<file path="src/rtl/carrier_phase_scheduler.sv">
// rtl/carrier_phase_scheduler.sv - BPSK carrier phase sequencer with symbol fetch
//
// Purpose:
//   Advances a fixed-point carrier phase once per processed sample tick. One
//   symbol bit is fetched every SAMPLES_PER_SYMBOL samples over a valid/ready
//   handshake. A '1' bit adds a pi offset. The LUT step index is tracked with a
//   counter, so no per-sample divide is needed. The accumulator is forced to
//   zero on every carrier-period wrap, which removes truncation drift.
//
// Ports:
//   clk, rst_n     clock, asynchronous active-low reset
//   enable         run request; low returns to IDLE and clears all state
//   sample_tick    one-cycle strobe per DAC sample
//   sym_valid      symbol source has a bit
//   sym_bit        symbol bit (1 = pi offset)
//   sym_ready      combinational; symbol accepted when sym_valid is also high
//   phase_out      wrapped phase in [0, M_2_PI), registered
//   phase_in_step  LUT index in [0, SAMPLES-1], registered
//   step_valid     one-cycle pulse; phase_out/phase_in_step updated
//   symbol_start   pulses with step_valid on the first sample of a symbol
//   sym_underrun   sticky; set when a boundary finds no symbol
module carrier_phase_scheduler #(
  parameter int                     INPUT_WIDTH        = 64,
  parameter logic [INPUT_WIDTH-1:0] M_2_PI             = 64'h00003243f6a8885a,
  parameter int                     SAMPLES            = 8,
  parameter int                     SAMPLES_PER_SYMBOL = 16,
  parameter logic [INPUT_WIDTH-1:0] PHASE_STEP         = M_2_PI / INPUT_WIDTH'(SAMPLES)
) (
  input  logic                          clk,
  input  logic                          rst_n,
  input  logic                          enable,
  input  logic                          sample_tick,
  input  logic                          sym_valid,
  input  logic                          sym_bit,
  output logic                          sym_ready,
  output logic signed [INPUT_WIDTH-1:0] phase_out,
  output logic [$clog2(SAMPLES)-1:0]    phase_in_step,
  output logic                          step_valid,
  output logic                          symbol_start,
  output logic                          sym_underrun
);

  localparam int IDX_W = $clog2(SAMPLES);
  localparam int CNT_W = (SAMPLES_PER_SYMBOL > 1) ? $clog2(SAMPLES_PER_SYMBOL) : 1;
  localparam logic [INPUT_WIDTH-1:0] M_PI = M_2_PI >> 1;

  typedef enum logic [1:0] {IDLE, LOAD, RUN, UNDERRUN} state_t;

  state_t                 state_q, state_d;
  logic [INPUT_WIDTH-1:0] acc_q, acc_d;
  logic [IDX_W-1:0]       car_idx_q, car_idx_d;
  logic [CNT_W-1:0]       sym_cnt_q, sym_cnt_d;
  logic                   cur_bit_q, cur_bit_d;
  logic                   underrun_q, underrun_d;
  logic [INPUT_WIDTH-1:0] phase_q, phase_d;
  logic [IDX_W-1:0]       step_q, step_d;
  logic                   step_valid_q, step_valid_d;
  logic                   symbol_start_q, symbol_start_d;

  logic                   active;
  logic                   boundary;
  logic [IDX_W-1:0]       car_next;
  logic [INPUT_WIDTH-1:0] acc_next;
  logic [CNT_W-1:0]       sym_next;
  logic                   bit_v;
  logic [IDX_W:0]         step_sum;
  logic [INPUT_WIDTH:0]   phase_sum;

  assign active   = (state_q == RUN) || (state_q == UNDERRUN);
  assign boundary = (sym_cnt_q == CNT_W'(SAMPLES_PER_SYMBOL - 1));
  assign car_next = (car_idx_q == IDX_W'(SAMPLES - 1)) ? '0 : car_idx_q + 1'b1;
  // Period wrap lands exactly on zero instead of accumulating the truncated step.
  assign acc_next = (car_next == '0) ? '0 : acc_q + PHASE_STEP;
  assign sym_next = boundary ? '0 : sym_cnt_q + 1'b1;

  assign sym_ready = enable && ((state_q == LOAD) || (active && boundary && sample_tick));

  always_comb begin
    state_d        = state_q;
    acc_d          = acc_q;
    car_idx_d      = car_idx_q;
    sym_cnt_d      = sym_cnt_q;
    cur_bit_d      = cur_bit_q;
    underrun_d     = underrun_q;
    phase_d        = phase_q;
    step_d         = step_q;
    step_valid_d   = 1'b0;
    symbol_start_d = 1'b0;
    bit_v          = cur_bit_q;
    step_sum       = '0;
    phase_sum      = '0;

    if (!enable) begin
      state_d    = IDLE;
      acc_d      = '0;
      car_idx_d  = '0;
      sym_cnt_d  = '0;
      cur_bit_d  = 1'b0;
      underrun_d = 1'b0;
      phase_d    = '0;
      step_d     = '0;
    end else begin
      case (state_q)
        IDLE: state_d = LOAD;
        LOAD: begin
          if (sym_valid) begin
            cur_bit_d = sym_bit;
            sym_cnt_d = '0;
            state_d   = RUN;
          end
        end
        RUN, UNDERRUN: begin
          if (sample_tick) begin
            if (boundary) begin
              if (sym_valid) begin
                bit_v   = sym_bit;
                state_d = RUN;
              end else begin
                // Starved source: fall back to the unmodulated carrier.
                bit_v      = 1'b0;
                state_d    = UNDERRUN;
                underrun_d = 1'b1;
              end
            end
            cur_bit_d      = bit_v;
            car_idx_d      = car_next;
            acc_d          = acc_next;
            sym_cnt_d      = sym_next;
            step_valid_d   = 1'b1;
            symbol_start_d = (sym_next == '0);

            step_sum = {1'b0, car_next} + (bit_v ? (IDX_W+1)'(SAMPLES / 2) : '0);
            if (step_sum >= (IDX_W+1)'(SAMPLES)) step_sum = step_sum - (IDX_W+1)'(SAMPLES);
            step_d = step_sum[IDX_W-1:0];

            // Extra bit holds acc + pi before the single conditional wrap.
            phase_sum = {1'b0, acc_next} + (bit_v ? {1'b0, M_PI} : '0);
            if (phase_sum >= {1'b0, M_2_PI}) phase_sum = phase_sum - {1'b0, M_2_PI};
            phase_d = phase_sum[INPUT_WIDTH-1:0];
          end
        end
        default: state_d = IDLE;
      endcase
    end
  end

  always_ff @(posedge clk or negedge rst_n) begin
    if (!rst_n) begin
      state_q        <= IDLE;
      acc_q          <= '0;
      car_idx_q      <= '0;
      sym_cnt_q      <= '0;
      cur_bit_q      <= 1'b0;
      underrun_q     <= 1'b0;
      phase_q        <= '0;
      step_q         <= '0;
      step_valid_q   <= 1'b0;
      symbol_start_q <= 1'b0;
    end else begin
      state_q        <= state_d;
      acc_q          <= acc_d;
      car_idx_q      <= car_idx_d;
      sym_cnt_q      <= sym_cnt_d;
      cur_bit_q      <= cur_bit_d;
      underrun_q     <= underrun_d;
      phase_q        <= phase_d;
      step_q         <= step_d;
      step_valid_q   <= step_valid_d;
      symbol_start_q <= symbol_start_d;
    end
  end

  assign phase_out     = phase_q;
  assign phase_in_step = step_q;
  assign step_valid    = step_valid_q;
  assign symbol_start  = symbol_start_q;
  assign sym_underrun  = underrun_q;

endmodule

</file>
<file path="config.mk">
export PLATFORM = asap7
export DESIGN_NAME = carrier_phase_scheduler
export DESIGN_NICKNAME = d
export VERILOG_FILES = /design/src/rtl/carrier_phase_scheduler.sv
export SDC_FILE = /design/constraint.sdc
export NUM_CORES = 1
export LEC_CHECK = 0
export BUFFER_PORTS_ARGS = -buffer_cell BUFx2_ASAP7_75t_R
export CAP_MARGIN = 20
export CELL_PAD_IN_SITES_DETAIL_PLACEMENT = 0
export CELL_PAD_IN_SITES_GLOBAL_PLACEMENT = 1
export CORE_AREA = 2 2 24.4 24.6
export CORNER = TC
export DETAILED_ROUTE_END_ITERATION = 8
export DIE_AREA = 0 0 26.4 26.6
export PLACE_DENSITY_LB_ADDON = 0.1
export SETUP_SLACK_MARGIN = 40.0
export SYNTH_ARGS = -nofsm -noshare
export SYNTH_HDL_FRONTEND = slang
export SYNTH_SLANG_ARGS = --single-unit
</file>
<file path="constraint.sdc">
# times in ps, capacitances in fF
create_clock -name clk -period 2580 [get_ports clk]
set_input_delay 258 -clock clk [delete_from_list [all_inputs] [get_ports clk]]
set_output_delay 258 -clock clk [all_outputs]
set_load 0.5 [all_outputs]
</file>
==> results.py, run 1 <==
metrics = {
    "worst_hold_path": {
        "hold_path_class": "reg2reg",
    },
    "yosys": {
        "yosysUniqueCellTypes": 45,
        "synthArstFlopShare_pct": 100,
        "netlist_top_cells_area": "DFFASRHQNx1, XNOR2x2, NAND2x1",
        "synthFlopType": "DFFASRHQNx1",
        "synth_compound_area_share_pct": 31.6,
        "synth_area_leader_cell": "DFFASRHQNx1",
        "syn_area_sq_um": 223,
        "syn_inst": 1762,
        "yosysMostFrequentCell": "INVx1",
        "synthTopCellsByCount": "INVx1, DFFASRHQNx1, NAND2x1",
        "synth-xor-area-share_pct": 6.99,
        "avgSynthCellArea_sq_um": 0.126,
        "synth-simple-area-share_pct": 29.9,
        "ys_ff_latch": 142,
        "synth_top_area_share_pct": 24.2,
        "synth_comb_area_leader": "compound AO/OA/AOI/OAI gates",
        "synth_fa_ha_area_share_pct": 0.301,
        "synth-seq-area-share_pct": 24.2,
        "yosysWarnings": 1,
    },
    "floorplan": {
        "initial_utilization_pct": 44.5,
        "core_area_sq_um": 500,
        "placementRows": 83,
        "fp.dieW_um": 26.4,
        "die_h_um": 26.6,
        "pin_count": 77,
        "die-area_sq_um": 702,
    },
    "timing": {
        "min_period_ps": 1206,
        "fin_tns_setup_ps": 0,
        "period_share_pct": 46.8,
        "holdWs_ps": 56.9,
        "finalHoldViolCount": 0,
        "worst_slew_pin_slew_ps": 218,
        "fin_skew_ps": 12.8,
        "fmax_mhz": 829,
        "worst_slack_ps": 1374,
        "slew_headroom_pct": 32.0,
        "maxSlewViolCount": 0,
        "rsz0062_at_grt": "false",
        "setup_viol": 0,
    },
    "power": {
        "p_int_uw": 111,
        "switchingPower_uw": 67.7,
        "sequentialPowerShare_pct": 23.0,
        "combPwrFrac_pct": 30.5,
        "leakage_nw": 206,
        "pwr-share-clk_pct": 46.5,
        "irDropWorstVdd_mv": 0.438,
        "power_density_nw_per_um2": 753,
        "switching_share_pct": 37.8,
    },
    "cells_and_area": {
        "syn2layout_area_growth_pct": 6.97,
        "fin_nets": 1896,
        "drive_above_1_share_pct": 27.9,
        "instances_no_fill": 2066,
        "diodes": 0,
    },
    "routing": {
        "drt_pass1_iterations": 4,
        "drc": 0,
        "via_count": 18400,
        "wl_per_cell_um": 2.97,
        "initialDrtViolationCount": 511,
        "viasPerCell": 8.88,
        "ant_nets": 0,
        "routed_wl_um": 6140,
    },
    "clock_tree": {
        "h-tree-depth": 4,
        "root_buffer": "BUFx8",
        "cts_max_path_buffers": 2,
        "numClockSinks": 142,
        "cts_tree": "built",
        "post_cts_resized": 0,
        "clk_latency_ps": 88,
        "post_cts.repair.setup_buffers": 0,
        "clkTransAtPathRegs_ps": 13,
        "cts_buffers": 17,
        "cts_hold_buf": 0,
    },
    "placed_design": {
        "gp_congestion": 0.593,
        "portBuffers": 76,
        "place_ws_ps": 1306,
        "dp_hpwl_um": 4650,
        "numPlacedInstances": 2035,
    },
    "setup_path": {
        "required_ps": 2652,
        "cp.arrival_ps": 1279,
        "endpoint_kind": "flip-flop",
        "critPathMaxFanout": 44,
        "critPathLaunchType": "input port",
        "path_class": "in2reg",
    },
    "global_routing": {
        "track_usage_pct": 10.3,
        "grt_max_degree": 80,
        "gr-total-overflow": 0,
        "grt_first_pass_wirelength_um": 9110,
        "grt_pass1_vias": 15200,
    },
    "flow_run": {
        "drv_cap": 0,
    },
    "run_status": {
        "status": "completed",
    },
}
[per-layer routing]
metal / global-route usage [%] / part of all wire [%] / wire length (um) / vias up
M1: - / - / - / 6637
M2: 28.0 / 45 / 2760 / 10500
M3: 18.1 / 44 / 2690 / 1194
M4: 2.68 / 10 / 623 / 57
M5: 1.47 / 1.0 / 63 / 0
M6: 0 / 0 / 0 / 0
M7: 0 / 0 / 0 / -
[flip-flops by register name, indices dropped and copies added (netlist names)]
signal,flops
phase_in_step,1
acc_q,64
sym_underrun,1
sym_cnt_q,4
step_valid,1
state_q,2
car_idx_q,3
phase_out,64
cur_bit_q,1
symbol_start,1
[stage by stage]
step / power [mW] / cell area [sq um] / util, %
finish: 0.179 / 238 / 47.7
floorplan: 0.0884 / 229 / -
detailed placement: 0.0965 / 231 / 46.2
CTS: 0.180 / 238 / 47.7
global placement: 0.0963 / 231 / 46.2
global route: 0.185 / 238 / 47.7
[worst max-delay path, cell delays in order]
cell and delay, ps:
BUFx2 20, NAND2x1 26, NOR2x1 19, OA21x2 56, NAND2x1 29, FAx1 36
NAND2x1 32, AO21x1 26, MAJx2 40, NOR3x1 22, INVx1 17, FAx1 50
INVx1 21, AND3x1 34, AO31x2 28, AND5x1 52, AO21x1 39, AO21x1 39
OR4x1 32, AO31x2 39, OA21x2 35, NOR2x1 30, OR3x1 97, BUFx3 77
AND5x1 57, OR3x1 29
[path summary, 6_finish.rpt]
| check | start | end | slack (ps) | cells after the start |
|---|---|---|---|---|
| setup / recovery | sym_valid | phase_out[10] | 1374 | 26 |
| hold / removal | phase_out[51] | phase_out[51] | 57 | 1 |
| setup reg to reg | car_idx_q[1] | phase_out[10] | 1375 | 24 |
| hold reg to reg | phase_out[51] | phase_out[51] | 57 | 1 |
| max in group asynchronous | rst_n | acc_q[12] | 2242 | 2 |
| min in group asynchronous | rst_n | phase_out[56] | 183 | 1 |
[power groups by stage]
stage | Clock (mW) | Combinational [mW] | Sequential (mW)
6_report | 0.0833 | 0.0547 | 0.0413
5_1_grt | 0.0868 | 0.0572 | 0.0414
4_1_cts | 0.0845 | 0.0545 | 0.0413
3_5_place_dp | 0 | 0.0544 | 0.0421
3_3_place_gp | 0 | 0.0542 | 0.0421
2_1_floorplan | 0 | 0.0480 | 0.0404
[cell families after synthesis]
group                    count (synthesis)
AND/OR/NAND/NOR                        695
AO/OA/AOI/OAI                          558
buffers and inverters                  265
flip-flops                             142
XOR/XNOR                                97
adder cells (fa/ha/maj)                  4
other                                    1
[area by class of cell]
| cell class | instances | area (sq um) |
|---|---|---|
| fillers | 2710 | 262 |
| multi-input cells | 1354 | 153 |
| flip-flops and latches | 142 | 53.8 |
| repair buffers | 87 | 6.71 |
| inverters | 144 | 6.34 |
| tie cells | 142 | 6.21 |
| clock buffers | 20 | 5.92 |
| well taps | 166 | 4.84 |
| clock inverters | 11 | 1.20 |
[layout by cell type (no fill, tap or decap), types with 5 or more instances in the layout]
| cell | netlist | layout |
|---|---|---|
| TIEHIx1 | 1 | 142 |
| OA22x2 | 8 | 8 |
| AO22x1 | 27 | 27 |
| BUFx3 | 9 | 8 |
| NAND3x1 | 23 | 23 |
| NAND2x1 | 122 | 122 |
| OA31x2 | 17 | 17 |
| AND3x1 | 77 | 77 |
| AOI211x1 | 11 | 11 |
| BUFx2 | 106 | 75 |
| AOI22x1 | 10 | 10 |
| AO21x1 | 119 | 118 |
| OA21x2 | 59 | 59 |
| AND4x1 | 59 | 59 |
| AOI221x1 | 5 | 5 |
| AO211x2 | 13 | 13 |
| OA211x2 | 55 | 55 |
| OR4x1 | 48 | 48 |
| OR2x2 | 40 | 40 |
| XOR2x2 | 23 | 23 |
| XNOR2x2 | 73 | 73 |
| INVx3 | 0 | 5 |
| BUFx16f | 0 | 16 |
| OR5x1 | 22 | 22 |
| AO32x1 | 47 | 47 |
| OAI21x1 | 58 | 58 |
| INVx1 | 144 | 142 |
| OR3x1 | 95 | 95 |
| AO221x1 | 39 | 39 |
| OAI22x1 | 38 | 38 |
| NOR2x1 | 74 | 74 |
| AO31x2 | 16 | 16 |
| AOI21x1 | 31 | 31 |
| AND2x2 | 98 | 98 |
| NOR3x1 | 16 | 16 |
| AND5x1 | 20 | 20 |
| DFFASRHQNx1 | 142 | 142 |
Power figures use the tool's default switching activity.
==> inputs of run 2 (changes only) <==
Clock period 2580 ps to 1010 ps, I/O delays scaled along.
==> run 2 against run 1 <==
Net effect:
- count of clock-buffer cells in the layout decreased by 2
- hold slack got worse by 16 ps
- first-iteration DRC count decreased by 5.9%
- setup slack got worse by 1300 ps
- clock skew decreased by 4.7 ps
- utilization increased by 0.85 points
- global-route usage increased by 0.35 points
- sequential power increased to 2.5 times the previous value
- flip-flop and latch count unchanged
- routed wire length increased by 3.6%
- combinational power increased to 2.7 times the previous value
- clock power increased to 2.7 times the previous value
==> results.py, run 2 (synthesis results as in run 1) <==
metrics = {
    "worst_hold_path": {
        "hold_path_class": "in2async",
    },
    "routing": {
        "wl_per_cell_um": 3.05,
        "drt_pass1_iterations": 4,
        "drc": 0,
        "viasPerCell": 8.99,
        "routed_wl_um": 6370,
        "ant_nets": 0,
        "via_count": 18800,
        "initialDrtViolationCount": 481,
    },
    "placed_design": {
        "numPlacedInstances": 2052,
        "gp_congestion": 0.614,
        "dpl_cell_area_sq_um": 233,
        "portBuffers": 76,
        "dp_hpwl_um": 4810,
    },
    "run_status": {
        "status": "completed",
    },
    "power": {
        "p_int_uw": 283,
        "switching_share_pct": 40.0,
        "irDropWorstVdd_mv": 1.13,
        "pwr-share-clk_pct": 47.1,
        "power_density_nw_per_um2": 1950,
        "switchingPower_uw": 189,
        "combPwrFrac_pct": 30.8,
        "leakage_nw": 212,
        "sequentialPowerShare_pct": 22.1,
    },
    "timing": {
        "worst_slew_pin_slew_ps": 276,
        "maxSlewViolCount": 0,
        "setup_viol": 0,
        "fin_tns_setup_ps": 0,
        "fmax_mhz": 1050,
        "fin_skew_ps": 8.12,
        "period_share_pct": 94.6,
        "min_period_ps": 955,
        "rsz0062_at_grt": "false",
        "finalHoldViolCount": 0,
        "slew_headroom_pct": 13.9,
    },
    "setup_path": {
        "rrSetupSlack_ps": 55,
        "r2r_start": "acc_q[11]",
        "reg2reg_depth": 18,
        "critPathLaunchType": "flip-flop",
        "path_class": "reg2reg",
        "required_ps": 1085,
        "rr_endpoint": "phase_out[10]",
        "startpoint": "acc_q[11]",
        "cp-endpoint": "phase_out[10]",
        "critPathMaxFanout": 65,
        "endpoint_kind": "flip-flop",
        "cp.arrival_ps": 1030,
    },
    "clock_tree": {
        "cts_buffers": 17,
        "numClockSinks": 142,
        "root_buffer": "BUFx8",
        "clk_latency_ps": 85,
        "cts_tree": "built",
        "clkTransAtPathRegs_ps": 14,
        "cts_max_path_buffers": 2,
        "h-tree-depth": 4,
    },
    "cells_and_area": {
        "fillerInstances": 2686,
        "final_cell_mix": "INVx1, DFFASRHQNx1, TIEHIx1, NAND2x1, AO21x1",
        "fin_nets": 1919,
        "diodes": 0,
        "syn2layout_area_growth_pct": 8.89,
        "drive_above_1_share_pct": 29.4,
        "instances_no_fill": 2090,
        "stdcell_area_sq_um": 242,
    },
    "floorplan": {
        "placementRows": 83,
        "fp.dieW_um": 26.4,
        "die-area_sq_um": 702,
        "pin_count": 77,
        "core_area_sq_um": 500,
        "die_h_um": 26.6,
        "initial_utilization_pct": 44.5,
    },
    "global_routing": {
        "m2_usage_pct": 28.5,
        "grt_max_degree": 78,
        "grtUsagem4_pct": 2.85,
        "busiest_layer": "M2",
        "gr-total-overflow": 0,
        "grt_use_m3_pct": 18.7,
        "track_usage_pct": 10.6,
        "grt_pass1_vias": 15500,
        "grt_first_pass_wirelength_um": 9340,
    },
    "flow_run": {
        "drv_cap": 0,
    },
}
[run 2: cell type report]
class | instances | area [sq um] | share of cell area (%)
Multi-Input combinational cell | 1354 | 154 | 63.5
Sequential cell | 142 | 53.8 | 22.2
Timing Repair Buffer | 110 | 8.81 | 3.63
Inverter | 144 | 6.36 | 2.62
Tie cell | 142 | 6.21 | 2.56
Clock buffer | 18 | 5.51 | 2.27
Tap cell | 166 | 4.84 | 2.00
Clock inverter | 14 | 2.90 | 1.20
[run 2: power groups by stage]
stage | Sequential, mW | Combinational [mW] | Clock [mW]
after floorplan | 0.103 | 0.123 | 0
after global placement | 0.106 | 0.143 | 0
final | 0.104 | 0.145 | 0.222
after detailed placement | 0.106 | 0.144 | 0
after CTS | 0.104 | 0.144 | 0.226
after global routing | 0.104 | 0.152 | 0.232
[run 2: what timing repair did]
| action | in CTS | in global routing |
|---|---|---|
| endpoints found under the setup margin | 31 | 51 |
| setup buffers | 0 | 6 |
| resized for setup | 1 | 4 |
| pin swaps | 0 | 7 |
| gates cloned | 0 | 0 |
| hold buffers | 0 | 0 |
[run 2: worst min path at each step]
stage / startpoint / endpoint / cells past startpoint
5_1_grt: rst_n / phase_out[2] / 1
4_1_cts: rst_n / phase_out[8] / 1
6_report: rst_n / phase_out[7] / 1
3_3_place_gp: acc_q[63] / acc_q[63] / 1
2_1_floorplan: phase_out[52] / phase_out[52] / 1
3_5_place_dp: acc_q[63] / acc_q[63] / 1
[run 2: through the flow]
stage	hold WS, ps	utilization [%]	setup slack, ps	power [mW]
floorplan	55.0	-	38.3	0.227
global placement	56.9	46.6	42.6	0.250
detailed placement	57.3	46.6	31.5	0.250
CTS	38.8	48.3	40.6	0.474
global route	41.6	48.5	39.8	0.488
finish	40.8	48.5	54.9	0.472
[run 2: layer usage]
| metal | share of wire (%) | routed length [um] | vias to the layer above |
|---|---|---|---|
| M1 | - | - | 6685 |
| M2 | 44 | 2820 | 10700 |
| M3 | 44 | 2790 | 1304 |
| M4 | 10 | 647 | 93 |
| M5 | 1.4 | 90 | 6 |
| M6 | 0.11 | 7 | 2 |
| M7 | 0.063 | 4 | - |
[run 2: worst max-delay path, cell delays in order, from the launching register on]
cell         delay, ps
DFFASRHQNx1         87
OR3x1               60
OR5x1               68
OA211x2             39
OR5x1               74
XNOR2x1             42
OR4x1               50
OA22x2              38
OAI21x1             25
AOI22x1             26
OA211x2             51
OR5x1               51
XOR2x2              31
OR4x1               48
OR5x1               55
OR3x1               35
BUFx8               39
AND5x2              50
OR3x1               30
==> inputs of run 3 (changes only) <==
Settings changed: ABC_AREA set to 1, CORE_AREA 2 2 24.4 24.6 to 2 2 25.6 25.8, DIE_AREA 0 0 26.4 26.6 to 0 0 27.6 27.8, HOLD_SLACK_MARGIN set to 5.0, MAX_ROUTING_LAYER set to M5.
==> run 3 against run 2 <==
Net effect:
- utilization grew 0.058 points
- register-to-register slack better by 68 ps
- via count about the same
- clock skew fell by 0.52 ps
- first-iteration DRC count decreased by 40%
- die area rose by 9.3%
- fmax grew 7.6%
- largest power group is now combinational logic
- final area grew 11%
==> results.py, run 3 <==
metrics = {
    "run_status": {
        "status": "completed",
    },
    "yosys": {
        "synth_compound_area_share_pct": 26.3,
        "yosysWarnings": 1,
        "ys_ff_latch": 142,
        "yosysUniqueCellTypes": 37,
        "synth-seq-area-share_pct": 21.7,
        "synthArstFlopShare_pct": 100,
        "synth_comb_area_leader": "simple AND/OR/NAND/NOR gates",
        "syn_inst": 2225,
        "yosysMostFrequentCell": "INVx1",
        "synth-simple-area-share_pct": 36.8,
        "synthFlopType": "DFFASRHQNx1",
        "synthTopCellsByCount": "INVx1, NAND2x1, NOR2x1",
        "avgSynthCellArea_sq_um": 0.111,
        "netlist_top_cells_area": "DFFASRHQNx1, NAND2x1, OAI21x1",
        "syn_area_sq_um": 248,
        "synth-xor-area-share_pct": 5.50,
        "synth_fa_ha_area_share_pct": 0.165,
        "synth_area_leader_cell": "DFFASRHQNx1",
        "synth_top_area_share_pct": 21.7,
    },
    "timing": {
        "maxSlewViolCount": 0,
        "min_period_ps": 887,
        "finalHoldViolCount": 0,
        "slew_headroom_pct": 23.6,
        "period_share_pct": 87.9,
        "setup_viol": 0,
        "rsz0062_at_grt": "false",
        "worst_slew_pin_slew_ps": 244,
        "fin_skew_ps": 7.60,
        "fin_tns_setup_ps": 0,
        "fmax_mhz": 1130,
    },
    "clock_tree": {
        "cts_hold_buf": 0,
        "numClockSinks": 142,
        "h-tree-depth": 4,
        "cts_buffers": 17,
        "cts_tree": "built",
        "clkTransAtPathRegs_ps": 14,
        "root_buffer": "BUFx8",
        "post_cts_resized": 0,
        "post_cts.repair.setup_buffers": 0,
        "cts_max_path_buffers": 2,
        "clk_latency_ps": 84,
    },
    "cells_and_area": {
        "final_cell_mix": "INVx1, NAND2x1, NOR2x1, OAI21x1, AOI21x1",
        "regArea_sq_um": 53.8,
        "final_common_cell": "INVx1",
        "instances_no_fill": 2599,
        "drive_above_1_share_pct": 15.8,
        "fillerInstances": 3153,
        "syn2layout_area_growth_pct": 8.36,
        "diodes": 0,
        "fin_nets": 2420,
        "multi_input_area_sq_um": 170,
    },
    "floorplan": {
        "pin_count": 77,
        "core_area_sq_um": 553,
        "initial_utilization_pct": 44.8,
        "fp.dieW_um": 27.6,
        "die_h_um": 27.8,
        "placementRows": 87,
        "die-area_sq_um": 767,
    },
    "setup_path": {
        "critPathMaxFanout": 44,
        "critPathLaunchType": "flip-flop",
        "cp.arrival_ps": 945,
        "endpoint_kind": "flip-flop",
        "path_class": "reg2reg",
        "required_ps": 1068,
    },
    "global_routing": {
        "grt_first_pass_wirelength_um": 9430,
        "track_usage_pct": 12.7,
        "grt_max_degree": 78,
        "grt_pass1_vias": 16900,
        "gr-total-overflow": 0,
    },
    "power": {
        "switching_share_pct": 52.4,
        "power_density_nw_per_um2": 3970,
        "leakage_nw": 222,
        "pwr-share-clk_pct": 20.8,
        "combPwrFrac_pct": 66.1,
        "sequentialPowerShare_pct": 13.1,
        "switchingPower_uw": 558,
        "p_int_uw": 507,
        "irDropWorstVdd_mv": 2.43,
    },
    "placed_design": {
        "gp_congestion": 0.694,
        "dp_hpwl_um": 4960,
        "numPlacedInstances": 2567,
        "portBuffers": 76,
    },
    "routing": {
        "initialDrtViolationCount": 290,
        "drc": 0,
        "routed_wl_um": 6150,
        "viasPerCell": 7.22,
        "wl_per_cell_um": 2.37,
        "ant_nets": 0,
        "drt_pass1_iterations": 4,
        "via_count": 18800,
    },
    "worst_hold_path": {
        "hold_path_class": "in2async",
    },
    "flow_run": {
        "drv_cap": 0,
    },
}
[run 3: kinds of logic after synthesis]
kind of cell | count (synthesis)
AOI/OAI and AO/OA | 569
xor gates and xnor gates | 85
adders and majority gates | 2
buffers and inverters | 477
DFF | 142
other | 1
and+or+nand+nor | 949
[run 3: worst paths after layout]
check / cells after the start / endpoint / start / slack (ps)
min reg2reg: 1 / phase_out[57] / phase_out[57] / 57
max in group asynchronous: 2 / acc_q[4] / rst_n / 811
max: 27 / phase_out[49] / sym_cnt_q[1] / 123
max reg2reg: 27 / phase_out[49] / sym_cnt_q[1] / 123
min in group clk: 2 / sym_underrun / enable / 46
min: 1 / phase_out[54] / rst_n / 40
[run 3: cell type report]
| class | count | share of cell area [%] |
|---|---|---|
| Clock inverter | 9 | 0.331 |
| Timing Repair Buffer | 97 | 2.87 |
| Tie cell | 142 | 2.31 |
| Multi-Input combinational cell | 1605 | 63.5 |
| Clock buffer | 23 | 2.36 |
| Sequential cell | 142 | 20.0 |
| Tap cell | 174 | 1.89 |
| Inverter | 407 | 6.74 |
[run 3: worst max-delay path, cell delays in order, from the launching register on]
cell and delay (ps):
DFFASRHQNx1 66, NOR2x1 31, AO21x1 32, NAND2x1 28, BUFx6f 37, INVx2 21, BUFx3 57, OAI21x1 28
NAND2x1 41, INVx1 25, NOR2x1 26, NAND2x1 19, NOR2x1 25, AND2x2 26, NAND2x1 21, NAND3x1 22
NAND2x1 22, NOR2x1 23, INVx1 24, OAI21x1 25, NOR2x1 16, NAND2x1 16, AOI21x1 13, BUFx6f 33
AOI21x1 17, BUFx3 44, INVx2 28, OAI22x1 17
[run 3: metal layers]
metal	wire (um)	part of all wire [%]	global-route usage, %
M3	2930	48	19.0
M7	0	0	-
M4	414	6.7	2.21
M6	0	0	-
M2	2720	44	24.4
M5	91	1.5	1.61
[run 3: power by group through the flow]
stage | Sequential, mW | Combinational, mW | Clock (mW)
after floorplan | 0.137 | 0.618 | 0
after global placement | 0.141 | 0.703 | 0
after detailed placement | 0.142 | 0.706 | 0
after CTS | 0.139 | 0.707 | 0.224
after global routing | 0.140 | 0.744 | 0.232
final | 0.139 | 0.705 | 0.221
[run 3: metrics by stage]
| stage | power (mW) | utilization, % | setup slack (ps) | hold WS [ps] | area, sq um |
|---|---|---|---|---|---|
| after detailed placement | 0.848 | 47.3 | 109 | 57.3 | 261 |
| after global routing | 1.12 | 48.6 | 81.9 | 37.6 | 269 |
| after CTS | 1.07 | 48.6 | 137 | 37.9 | 269 |
| after global placement | 0.845 | 47.3 | 116 | 56.7 | 261 |
| final | 1.07 | 48.6 | 123 | 39.8 | 269 |
| after floorplan | 0.755 | - | 70.2 | 54.7 | 254 |
